--- src/rtl/uc_pilha_seq_if.sv ---
// Request/status bundle between a stack user and the uc_pilha_seq pointer controller.
// The master drives requests. The slave (controller) returns addresses and status.
interface uc_pilha_seq_if #(
  parameter int W     = 32,
  parameter int DEPTH = 16
);
  localparam int CW = $clog2(DEPTH + 1);

  logic          PilhaE;
  logic          PilhaOP;
  logic          clr_erro;
  logic [W-1:0]  rp_out;
  logic [W-1:0]  rp_mem;
  logic          mem_we;
  logic [CW-1:0] count;
  logic          cheia;
  logic          vazia;
  logic          erro;

  modport master (
    output PilhaE, PilhaOP, clr_erro,
    input  rp_out, rp_mem, mem_we, count, cheia, vazia, erro
  );

  modport slave (
    input  PilhaE, PilhaOP, clr_erro,
    output rp_out, rp_mem, mem_we, count, cheia, vazia, erro
  );
endinterface

--- src/rtl/uc_pilha_seq.sv ---
// uc_pilha_seq: stack-pointer and occupancy controller for a memory-backed LIFO.
// Define UC_PILHA_PROT_EN to enable overflow/underflow detection and the ERRO state.
module uc_pilha_seq #(
  parameter int W     = 32,
  parameter int DEPTH = 16,
  parameter int BASE  = 0
) (
  input  logic          clock,
  input  logic          reset,
  uc_pilha_seq_if.slave bus
);
  localparam int            CW      = $clog2(DEPTH + 1);
  localparam logic [W-1:0]  ONE_W   = W'(1);
  localparam logic [W-1:0]  RP_RST  = W'(BASE) - ONE_W;
  localparam logic [CW-1:0] ONE_C   = CW'(1);
  localparam logic [CW-1:0] CNT_MAX = CW'(DEPTH);

  typedef enum logic {OK, ERRO} state_t;

  state_t        state, state_nx;
  logic [W-1:0]  rp_q;
  logic [CW-1:0] cnt_q;
  logic [CW-1:0] cnt_inc, cnt_dec;
  logic          full, empty;
  logic          req, fault, push_ok, pop_ok;

  // NOTE: every always_comb output gets a default first, so no path leaves a latch.
  always_comb begin
    full    = (cnt_q == CNT_MAX);
    empty   = (cnt_q == '0);
    // An op presented in the reset cycle is discarded, so it can neither commit nor fault.
    req     = bus.PilhaE && !reset;
`ifdef UC_PILHA_PROT_EN
    fault   = req && (bus.PilhaOP ? full : empty);
`else
    fault   = 1'b0;
`endif
    push_ok = req && (state == OK) && !fault && bus.PilhaOP;
    pop_ok  = req && (state == OK) && !fault && !bus.PilhaOP;
    // Occupancy wraps modulo DEPTH+1 when protection is absent.
    cnt_inc = full  ? '0      : cnt_q + ONE_C;
    cnt_dec = empty ? CNT_MAX : cnt_q - ONE_C;
  end

  // A fault in the same cycle as clr_erro keeps the FSM in ERRO.
  always_comb begin
    state_nx = state;
    case (state)
      OK:      if (fault) state_nx = ERRO;
      ERRO:    if (!fault && bus.clr_erro) state_nx = OK;
      default: state_nx = OK;
    endcase
  end

  // NOTE: state registers use non-blocking assignments so every flop samples pre-edge values.
  always_ff @(posedge clock) begin
    if (reset) begin
      state <= OK;
      rp_q  <= RP_RST;
      cnt_q <= '0;
    end else begin
      state <= state_nx;
      if (push_ok) begin
        rp_q  <= rp_q + ONE_W;
        cnt_q <= cnt_inc;
      end else if (pop_ok) begin
        rp_q  <= rp_q - ONE_W;
        cnt_q <= cnt_dec;
      end
    end
  end

`ifdef UC_PILHA_PROT_EN
  logic erro_q;

  always_ff @(posedge clock) begin
    if (reset) erro_q <= 1'b0;
    else       erro_q <= (state_nx == ERRO);
  end

  assign bus.erro = erro_q;
`else
  assign bus.erro = 1'b0;
`endif

  // A push writes one slot above the current top; a pop reads the top itself.
  assign bus.rp_mem = push_ok ? rp_q + ONE_W : rp_q;
  assign bus.mem_we = push_ok;
  assign bus.rp_out = rp_q;
  assign bus.count  = cnt_q;
  assign bus.cheia  = full;
  assign bus.vazia  = empty;
endmodule

--- src/flat_wrapper.sv ---
// flat-port wrapper written by rule: the top's interface ports become plain ports
module uc_pilha_seq_flat 
#(
  parameter int W     = 32,
  parameter int DEPTH = 16,
  parameter int BASE  = 0
)
  (clock, reset, bus_PilhaE, bus_PilhaOP, bus_clr_erro, bus_rp_out, bus_rp_mem, bus_mem_we, bus_count, bus_cheia, bus_vazia, bus_erro);
  uc_pilha_seq_if #(.W(W), .DEPTH(DEPTH)) bus_i ();
  input  logic clock;
  input  logic reset;
  input wire logic [$bits(bus_i.PilhaE)-1:0] bus_PilhaE;
  input wire logic [$bits(bus_i.PilhaOP)-1:0] bus_PilhaOP;
  input wire logic [$bits(bus_i.clr_erro)-1:0] bus_clr_erro;
  output wire logic [$bits(bus_i.rp_out)-1:0] bus_rp_out;
  output wire logic [$bits(bus_i.rp_mem)-1:0] bus_rp_mem;
  output wire logic [$bits(bus_i.mem_we)-1:0] bus_mem_we;
  output wire logic [$bits(bus_i.count)-1:0] bus_count;
  output wire logic [$bits(bus_i.cheia)-1:0] bus_cheia;
  output wire logic [$bits(bus_i.vazia)-1:0] bus_vazia;
  output wire logic [$bits(bus_i.erro)-1:0] bus_erro;
  assign bus_i.PilhaE = bus_PilhaE;
  assign bus_i.PilhaOP = bus_PilhaOP;
  assign bus_i.clr_erro = bus_clr_erro;
  assign bus_rp_out = bus_i.rp_out;
  assign bus_rp_mem = bus_i.rp_mem;
  assign bus_mem_we = bus_i.mem_we;
  assign bus_count = bus_i.count;
  assign bus_cheia = bus_i.cheia;
  assign bus_vazia = bus_i.vazia;
  assign bus_erro = bus_i.erro;
  uc_pilha_seq #(.W(W), .DEPTH(DEPTH), .BASE(BASE)) u_core (.clock(clock), .reset(reset), .bus(bus_i));
endmodule
--- config.mk ---
export PLATFORM = asap7
export DESIGN_NAME = uc_pilha_seq_flat
export DESIGN_NICKNAME = d
export VERILOG_FILES = /design/src/rtl/uc_pilha_seq_if.sv /design/src/rtl/uc_pilha_seq.sv /design/src/flat_wrapper.sv
export SDC_FILE = /design/constraint.sdc
export NUM_CORES = 1
export LEC_CHECK = 0
export BUFFER_PORTS_ARGS = -buffer_cell BUFx2_ASAP7_75t_R
export CORE_AREA = 1 1 8.8 14.7
export CORNER = BC
export CTS_BUF_LIST = BUFx16f_ASAP7_75t_R
export DETAILED_ROUTE_END_ITERATION = 7
export DIE_AREA = 0 0 9.8 15.7
export HOLD_SLACK_MARGIN = 15.0
export PLACE_DENSITY_LB_ADDON = 0.2
export SLEW_MARGIN = 25
export SYNTH_ARGS = -nofsm -noshare
export SYNTH_HDL_FRONTEND = slang
export SYNTH_SLANG_ARGS = --single-unit
--- constraint.sdc ---
# times in ps, capacitances in fF
create_clock -name clock -period 515 [get_ports clock]
set_input_delay 128.75 -clock clock [delete_from_list [all_inputs] [get_ports clock]]
set_output_delay 128.75 -clock clock [all_outputs]
set_load 1 [all_outputs]
; ---- After elaboration in Yosys (flattened, before gate mapping)
; Cells that the tools add are included.
[totals]
ff_bits = 38
out_inout_bits = 73
wordCells = 26
input_bits = 5
[op_classes]
bitwise = 1
n_reduce_logical = 8
n_addsub = 4
mux = 9
n_eq_ne = 1
[ops]
columns = cell, n
row1 = $mux W32, 3
row2 = $add A32 B1 Y32 const B, 1
row3 = $sub A32 B1 Y32 const B, 1
row4 = $mux W5, 4
row5 = $add A5 B1 Y5 const B, 1
row6 = $eq A5 B5 Y1 const B, 1
row7 = $logic_not A5 Y1, 1
row8 = $sub A5 B1 Y5 const B, 1
row9 = $logic_and A1 B1 Y1, 4
row10 = $logic_not A1 Y1, 2
row11 = $pmux W1 S2, 1
row12 = $reduce_bool A2 Y1, 1
row13 = $mux W1, 1
row14 = $not A1 Y1, 1

; ---- Depth between registers and ports, before layout
; Gate-level depths: netlist of the first run.
[logic_depth]
depth_word = 6
depth_mapped = 9
mapped_depth_nobuf = 7

; ---- Worst setup path before layout of the first run
; No wires, ideal clock.
[synth_path]
kind = input to output
startpoint = input bus_PilhaOP
endpoint = output bus_rp_mem[22]
n_path_buf = 3
setup_slack_ps = 82.3
stages = 8
arrival_time_ps = 303.9
required_ps = 386.2
cell_sequence = BUFx2 INVx1 OR3x1 INVx2 BUFx2 BUFx2 AND3x1 AO21x1
[synth_via]
elab_chain_cells = 2
[synth_rtl]
columns = element, line
row1 = from (decl), flat_wrapper.sv:13  ; input wire logic [$bits(bus_i.PilhaOP)-1:0] bus_PilhaOP;
row2 = $logic_and A1 B1 Y1, uc_pilha_seq.sv:38  ; push_ok = req && (state == OK) && !fault && bus.PilhaOP;
row3 = $mux W32, uc_pilha_seq.sv:87  ; assign bus.rp_mem = push_ok ? rp_q + ONE_W : rp_q;
row4 = to (decl), flat_wrapper.sv:16  ; output wire logic [$bits(bus_i.rp_mem)-1:0] bus_rp_mem;
; Every way passes these cells.

; ---- Worst setup path in the final report of the first run
[layout_path]
startpoint = register u_core.rp_q[1], in the netlist u_core.bus.rp_out[1]
endpoint = output bus_rp_mem[18]
[layout_via]
elab_chain_cells = 2
[layout_rtl]
columns = element, line
row1 = from (decl), uc_pilha_seq.sv:21  ; logic [W-1:0] rp_q;
row2 = from (signal assigned), uc_pilha_seq.sv:64  ; rp_q <= rp_q + ONE_W;
row3 = from (signal assigned), uc_pilha_seq.sv:67  ; rp_q <= rp_q - ONE_W;
row4 = $add A32 B1 Y32, uc_pilha_seq.sv:87
row5 = $mux W32, uc_pilha_seq.sv:87
; Every way passes these cells.

==> impl_metrics.py, run 1 <==
metrics = {
    "floorplan": {
        "core.rowCount": 50,
        "start_util_pct": 54.55,
        "core_um2": 104.2,
        "fp.dieH_um": 15.70,
        "die_area_um2": 153.9,
        "die_w_um": 9.800,
        "io_pins": 78,
    },
    "setup_path": {
        "worst-setup-path-type": "reg -> out",
        "cp-start-kind": "flip-flop",
        "worstPathMaxFanout": 14,
        "r2r_slack_ps": 213,
        "end_kind": "primary output",
        "r2r_cells": 6,
        "r2r_end": "u_core.bus.rp_out[18]",
        "arrival_ps": 324,
        "rr_startpoint": "u_core.bus.rp_out[1]",
        "required_ps": 386,
    },
    "synth": {
        "synth_cell_types": 41,
        "ys_ff_latch": 38,
        "synthTopCellsByArea": "DFFHQNx1 19%, XNOR2x2 6.5%, AND4x1 5.9%, AO21x1 5.7%, BUFx2 5.0%",
        "synth_flop_cell": "DFFHQNx1",
        "synth-async-reset-ratio_pct": 0,
        "syn_inst": 500,
        "synth_top_area_share_pct": 19.49,
        "synth_area_um2": 56.86,
        "synth_warnings": 1,
        "ys_seq_area_share_pct": 19.49,
        "syn-num-nets": 505,
        "synth_largest_area_cell": "DFFHQNx1",
        "synth.avg_cell_area_um2": 0.1137,
    },
    "placement": {
        "placed_area_um2": 61.69,
        "place_inst": 632,
        "dp_hpwl_mm": 1.094,
        "gp_congestion": 0.6209,
        "port_buffers": 76,
    },
    "sta": {
        "fmax_mhz": 2207,
        "period_share_pct": 87.98,
        "min_period_ps": 453.1,
        "slew-limit-headroom_pct": 67.20,
        "finalHoldViolations": 0,
        "tns_ps": 0,
        "drv_slew": 0,
        "tightest_slew_ps": 105.0,
        "rsz0062_at_grt": "no",
        "finalSetupViolCount": 0,
        "fin_worst_skew_ps": 2.788,
    },
    "power_and_ir_drop": {
        "powerDensity_mw_per_mm2": 7599,
        "leakage_nw": 44.49,
        "clock_power_share_pct": 30.6,
        "power.switching_uw": 174.8,
        "intPower_uw": 307.9,
        "worst_ir_drop_vdd_mv": 2.437,
        "switching_share_pct": 36.21,
        "p_seq_share_pct": 31.2,
        "comb_power_share_pct": 38.2,
    },
    "routing": {
        "drt_iter0_markers": 125,
        "avgRoutedWirePerCell_um": 2.334,
        "drt-total-wl_mm": 1.494,
        "final_antenna_net_count": 0,
        "vias": 5142,
        "drc": 0,
        "vias_per_cell": 8.034,
        "dr.pass1.iters": 4,
    },
    "flow_run": {
        "maxCapViolCount": 0,
    },
    "clock_network": {
        "insertion_delay_ps": 33,
        "clk_pin_slew_ps": 10,
        "cts_tree": "done",
        "cts_htree_levels": 2,
        "cts_num_sinks": 38,
        "cts_resized": 0,
        "cts_buffers": 5,
        "ctsRootBufferMaster": "BUFx16f",
        "cts_setup_buffers": 0,
        "hold_buffers": 0,
        "cts_buffer_depth": 2,
    },
    "layout": {
        "final_common_cell": "BUFx2",
        "syn2layout_area_growth_pct": 11.74,
        "fin_nets": 544,
        "design_area_um2": 63.54,
        "diodes": 0,
        "fin_cells": 640,
        "drive_gt1_share_pct": 36.30,
        "fillers": 625,
        "final_cell_mix": "76 x BUFx2, 43 x INVx1, 38 x DFFHQNx1, 37 x AO21x1, 33 x AND4x1",
    },
    "status": {
        "outcome": "finished, final reports clean",
    },
    "grt": {
        "grt_pass1_wl_mm": 2.293,
        "grt_max_degree": 44,
        "gr-total-overflow": 0,
        "grt_pass1_vias": 4659,
        "grt_usage_pct": 11.63,
    },
    "worst_hold_path": {
        "min_to": "u_core.bus.rp_out[3]",
        "min_path_cells": 1,
        "min-delay-start": "u_core.bus.rp_out[3]",
        "hp-class": "reg -> reg",
    },
}
[power groups by stage]
stage               Combinational (mW)  Sequential [mW]  Clock, mW
global route                     0.191            0.151      0.150
finish                           0.184            0.151      0.148
floorplan                        0.171            0.135          0
global placement                 0.182            0.153          0
CTS                              0.184            0.150      0.147
detailed placement               0.183            0.153          0
[sequential cells by signal (all words and copies together), names as in the netlist]
register / flops
u_core.bus.count: 5
u_core.bus.rp_out: 32
u_core.state: 1
[Yosys cell counts (all sizes together), types with 3 or more instances]
cell and count:
INV 45, AO21 37, OR2 9, AND2 27
DFFHQN 38, OR4 18, OA211 14, BUF 49
AND3 22, NAND2 24, NOR2 19, OR5 8
NOR3 3, AOI211 4, OAI21 23, AO32 3
OA22 3, XNOR2 24, OA21 20, AOI22 7
AO221 8, OR3 29, AND5 10, AOI21 12
AND4 33
[worst max-delay path by stage]
stage / start / cells after the start / to / slack (ps)
floorplan: bus_PilhaOP / 8 / bus_rp_mem[22] / 82
global placement: reset / 7 / bus_rp_mem[3] / 82
detailed placement: reset / 7 / bus_rp_mem[3] / 81
CTS: u_core.bus.rp_out[1] / 6 / bus_rp_mem[18] / 63
global route: u_core.bus.rp_out[1] / 6 / bus_rp_mem[18] / 53
finish: u_core.bus.rp_out[1] / 6 / bus_rp_mem[18] / 62
[critical path, stage by stage (launching register included)]
cell,delay [ps]
DFFHQNx1,62
OR5x1,74
OR3x1,60
OR4x1,39
XNOR2x1,19
AO21x1,16
BUFx2,14
[metal layers]
layer	wire (um)	global-route usage [%]	share of wire [%]
M3	837	27.64	56
M2	451	21.14	30
M7	0	0	0
M5	65	4.182	4.4
M6	0	0	0
M4	140	2.561	9.4
[stage by stage]
step                setup slack [ps]  hold WS [ps]  total power [mW]  util, %
floorplan                      82.32         42.69            0.3064        -
global placement               81.74         45.12            0.3346    59.17
detailed placement             80.85         45.64            0.3360    59.17
CTS                            62.56         46.17            0.4810    60.95
global route                   53.44         48.09            0.4929    60.95
finish                         61.92         45.57            0.4828    60.95
[cells by family (layout without fill, tap and decap cells)]
family	count (synthesis)	count (layout)	synth area share (%)
AND/OR/NAND/NOR	204	204	34.62
flip-flops	38	38	19.49
AO/OA/AOI/OAI	138	138	28.08
other	1	1	0.07692
buffers and inverters	94	134	10.67
XOR/XNOR	25	25	7.077
[area by class of cell]
cell class	count	area, um^2	area share [%]
Multi-Input combinational cell	367	39.67	62.44
Sequential cell	38	11.08	17.44
Timing Repair Buffer	81	5.978	9.408
Tap cell	100	2.916	4.589
Inverter	45	1.997	3.144
Clock buffer	5	1.604	2.524
Clock inverter	3	0.2479	0.3901
Tie cell	1	0.04374	0.06884
No activity file was read; power rests on OpenSTA's default activity.
==> run 2, diff against run 1 <==
--- a/config.mk
+++ b/config.mk
@@ -13,7 +13,7 @@
 export DIE_AREA = 0 0 9.8 15.7
 export HOLD_SLACK_MARGIN = 15.0
 export PLACE_DENSITY_LB_ADDON = 0.2
-export SLEW_MARGIN = 25
+export RECOVER_POWER = 100
 export SYNTH_ARGS = -nofsm -noshare
 export SYNTH_HDL_FRONTEND = slang
 export SYNTH_SLANG_ARGS = --single-unit
==> impl_metrics.py, run 2 (synthesis results as in run 1) <==
metrics = {
    "grt": {
        "grt_pass1_wl_mm": 2.293,
        "gr-total-overflow": 0,
        "grt_max_degree": 44,
        "grt_usage_pct": 11.63,
        "grt_pass1_vias": 4659,
    },
    "sta": {
        "finalHoldViolations": 0,
        "period_share_pct": 88.28,
        "finalSetupViolCount": 0,
        "tns_ps": 0,
        "min_period_ps": 454.6,
        "slew-limit-headroom_pct": 55.50,
        "tightest_slew_ps": 142.4,
        "drv_slew": 0,
        "fmax_mhz": 2200,
        "fin_worst_skew_ps": 3.124,
        "rsz0062_at_grt": "no",
    },
    "clock_network": {
        "cts_num_sinks": 38,
        "cts_htree_levels": 2,
        "cts_resized": 0,
        "cts_tree": "done",
        "hold_buffers": 0,
        "insertion_delay_ps": 34,
        "cts_buffers": 5,
        "clk_pin_slew_ps": 9,
        "cts_setup_buffers": 0,
        "cts_buffer_depth": 2,
        "ctsRootBufferMaster": "BUFx16f",
    },
    "layout": {
        "fillers": 630,
        "largest_register_ffs": 32,
        "final_util_pct": 60.88,
        "final_cell_mix": "79 x BUFx2, 44 x INVx1, 38 x DFFHQNx1, 37 x AO21x1, 33 x AND4x1",
        "drive_gt1_share_pct": 35.93,
        "fin_nets": 544,
        "final_common_cell": "BUFx2",
        "diodes": 0,
        "syn2layout_area_growth_pct": 11.62,
    },
    "floorplan": {
        "core_um2": 104.2,
        "fp.dieH_um": 15.70,
        "start_util_pct": 54.55,
        "die_w_um": 9.800,
        "io_pins": 78,
        "core.rowCount": 50,
        "die_area_um2": 153.9,
    },
    "power_and_ir_drop": {
        "p_seq_share_pct": 31.2,
        "clock_power_share_pct": 30.6,
        "intPower_uw": 307.8,
        "leakage_nw": 44.33,
        "switching_share_pct": 36.17,
        "worst_ir_drop_vdd_mv": 2.428,
        "power.switching_uw": 174.4,
        "total_power_uw": 482.2,
        "powerDensity_mw_per_mm2": 7597,
        "comb_power_share_pct": 38.2,
    },
    "setup_path": {
        "worstPathMaxFanout": 34,
        "rr_startpoint": "u_core.bus.rp_out[1]",
        "crit_end": "bus_rp_mem[4]",
        "required_ps": 386,
        "r2r_slack_ps": 209,
        "r2r_cells": 6,
        "r2r_end": "u_core.bus.rp_out[29]",
        "worst-setup-path-type": "in -> out",
        "crit_start": "reset",
        "arrival_ps": 326,
        "cp-start-kind": "primary input",
        "end_kind": "primary output",
    },
    "routing": {
        "final_antenna_net_count": 0,
        "vias_per_cell": 8.033,
        "vias": 5141,
        "drt-total-wl_mm": 1.491,
        "dr.pass1.iters": 4,
        "avgRoutedWirePerCell_um": 2.330,
        "drc": 0,
        "drt_iter0_markers": 125,
    },
    "status": {
        "outcome": "finished, final reports clean",
    },
    "placement": {
        "dp_hpwl_mm": 1.094,
        "port_buffers": 76,
        "gp_congestion": 0.6209,
    },
    "flow_run": {
        "maxCapViolCount": 0,
    },
    "worst_hold_path": {
        "min-delay-start": "u_core.bus.rp_out[3]",
        "hp-class": "reg -> reg",
    },
}
## run 2: cell count changes in the layout (fill, tap and decap cells not counted)
| cell | before | now |
|---|---|---|
| OR3x1 | 28 | 29 |
| BUFx3 | 5 | 2 |
| OR3x2 | 1 | 0 |
| INVx1 | 43 | 44 |
| INVx2 | 2 | 1 |
| BUFx2 | 76 | 79 |
## run 2: worst min path at each step
stage / endpoint / slack, ps / depth (start not counted)
CTS: u_core.bus.rp_out[3] / 46 / 1
global route: u_core.bus.rp_out[3] / 48 / 1
detailed placement: u_core.bus.rp_out[3] / 46 / 1
finish: u_core.bus.rp_out[3] / 46 / 1
global placement: u_core.bus.rp_out[3] / 45 / 1
floorplan: u_core.bus.rp_out[3] / 43 / 1
## run 2: power groups by stage
stage,registers (mW),clock network [mW],logic [mW]
global route,0.151,0.150,0.191
global placement,0.153,0,0.182
detailed placement,0.153,0,0.183
finish,0.150,0.148,0.184
floorplan,0.135,0,0.171
CTS,0.150,0.147,0.184
## run 2: worst max-delay path: stages
cell and delay [ps]:
BUFx2 24, OR3x1 30, BUFx2 45, OR5x1 45
XNOR2x2 23, BUFx2 13
## run 2: area by class of cell
class	count	area [um^2]	area share [%]
clock buffer	5	1.604	2.527
tie	1	0.04374	0.06892
inverter	45	1.983	3.124
timing repair buffer	81	5.934	9.350
tap	100	2.916	4.595
sequential	38	11.08	17.46
multi-input combinational	367	39.66	62.49
clock inverter	3	0.2479	0.3905
## run 2: routing by layer
layer | vias up | global-route usage (%) | part of all wire, % | wire length (um)
M4 | 79 | 2.561 | 9.1 | 135
M6 | 0 | 0 | 0 | 0
M1 | 1890 | - | - | -
M3 | 389 | 27.64 | 56 | 829
M7 | - | 0 | 0 | 0
M5 | 0 | 4.182 | 4.6 | 69
M2 | 2783 | 21.14 | 31 | 457
## run 2: stage by stage
stage / std cells / area [um^2] / worst slack (ps) / hold WS (ps)
floorplan: 500 / 56.86 / 82.32 / 42.69
global placement: 632 / 61.69 / 81.74 / 45.12
detailed placement: 632 / 61.69 / 80.85 / 45.64
CTS: 640 / 63.54 / 62.56 / 46.17
global route: 640 / 63.47 / 53.44 / 48.09
finish: 640 / 63.47 / 60.38 / 45.57
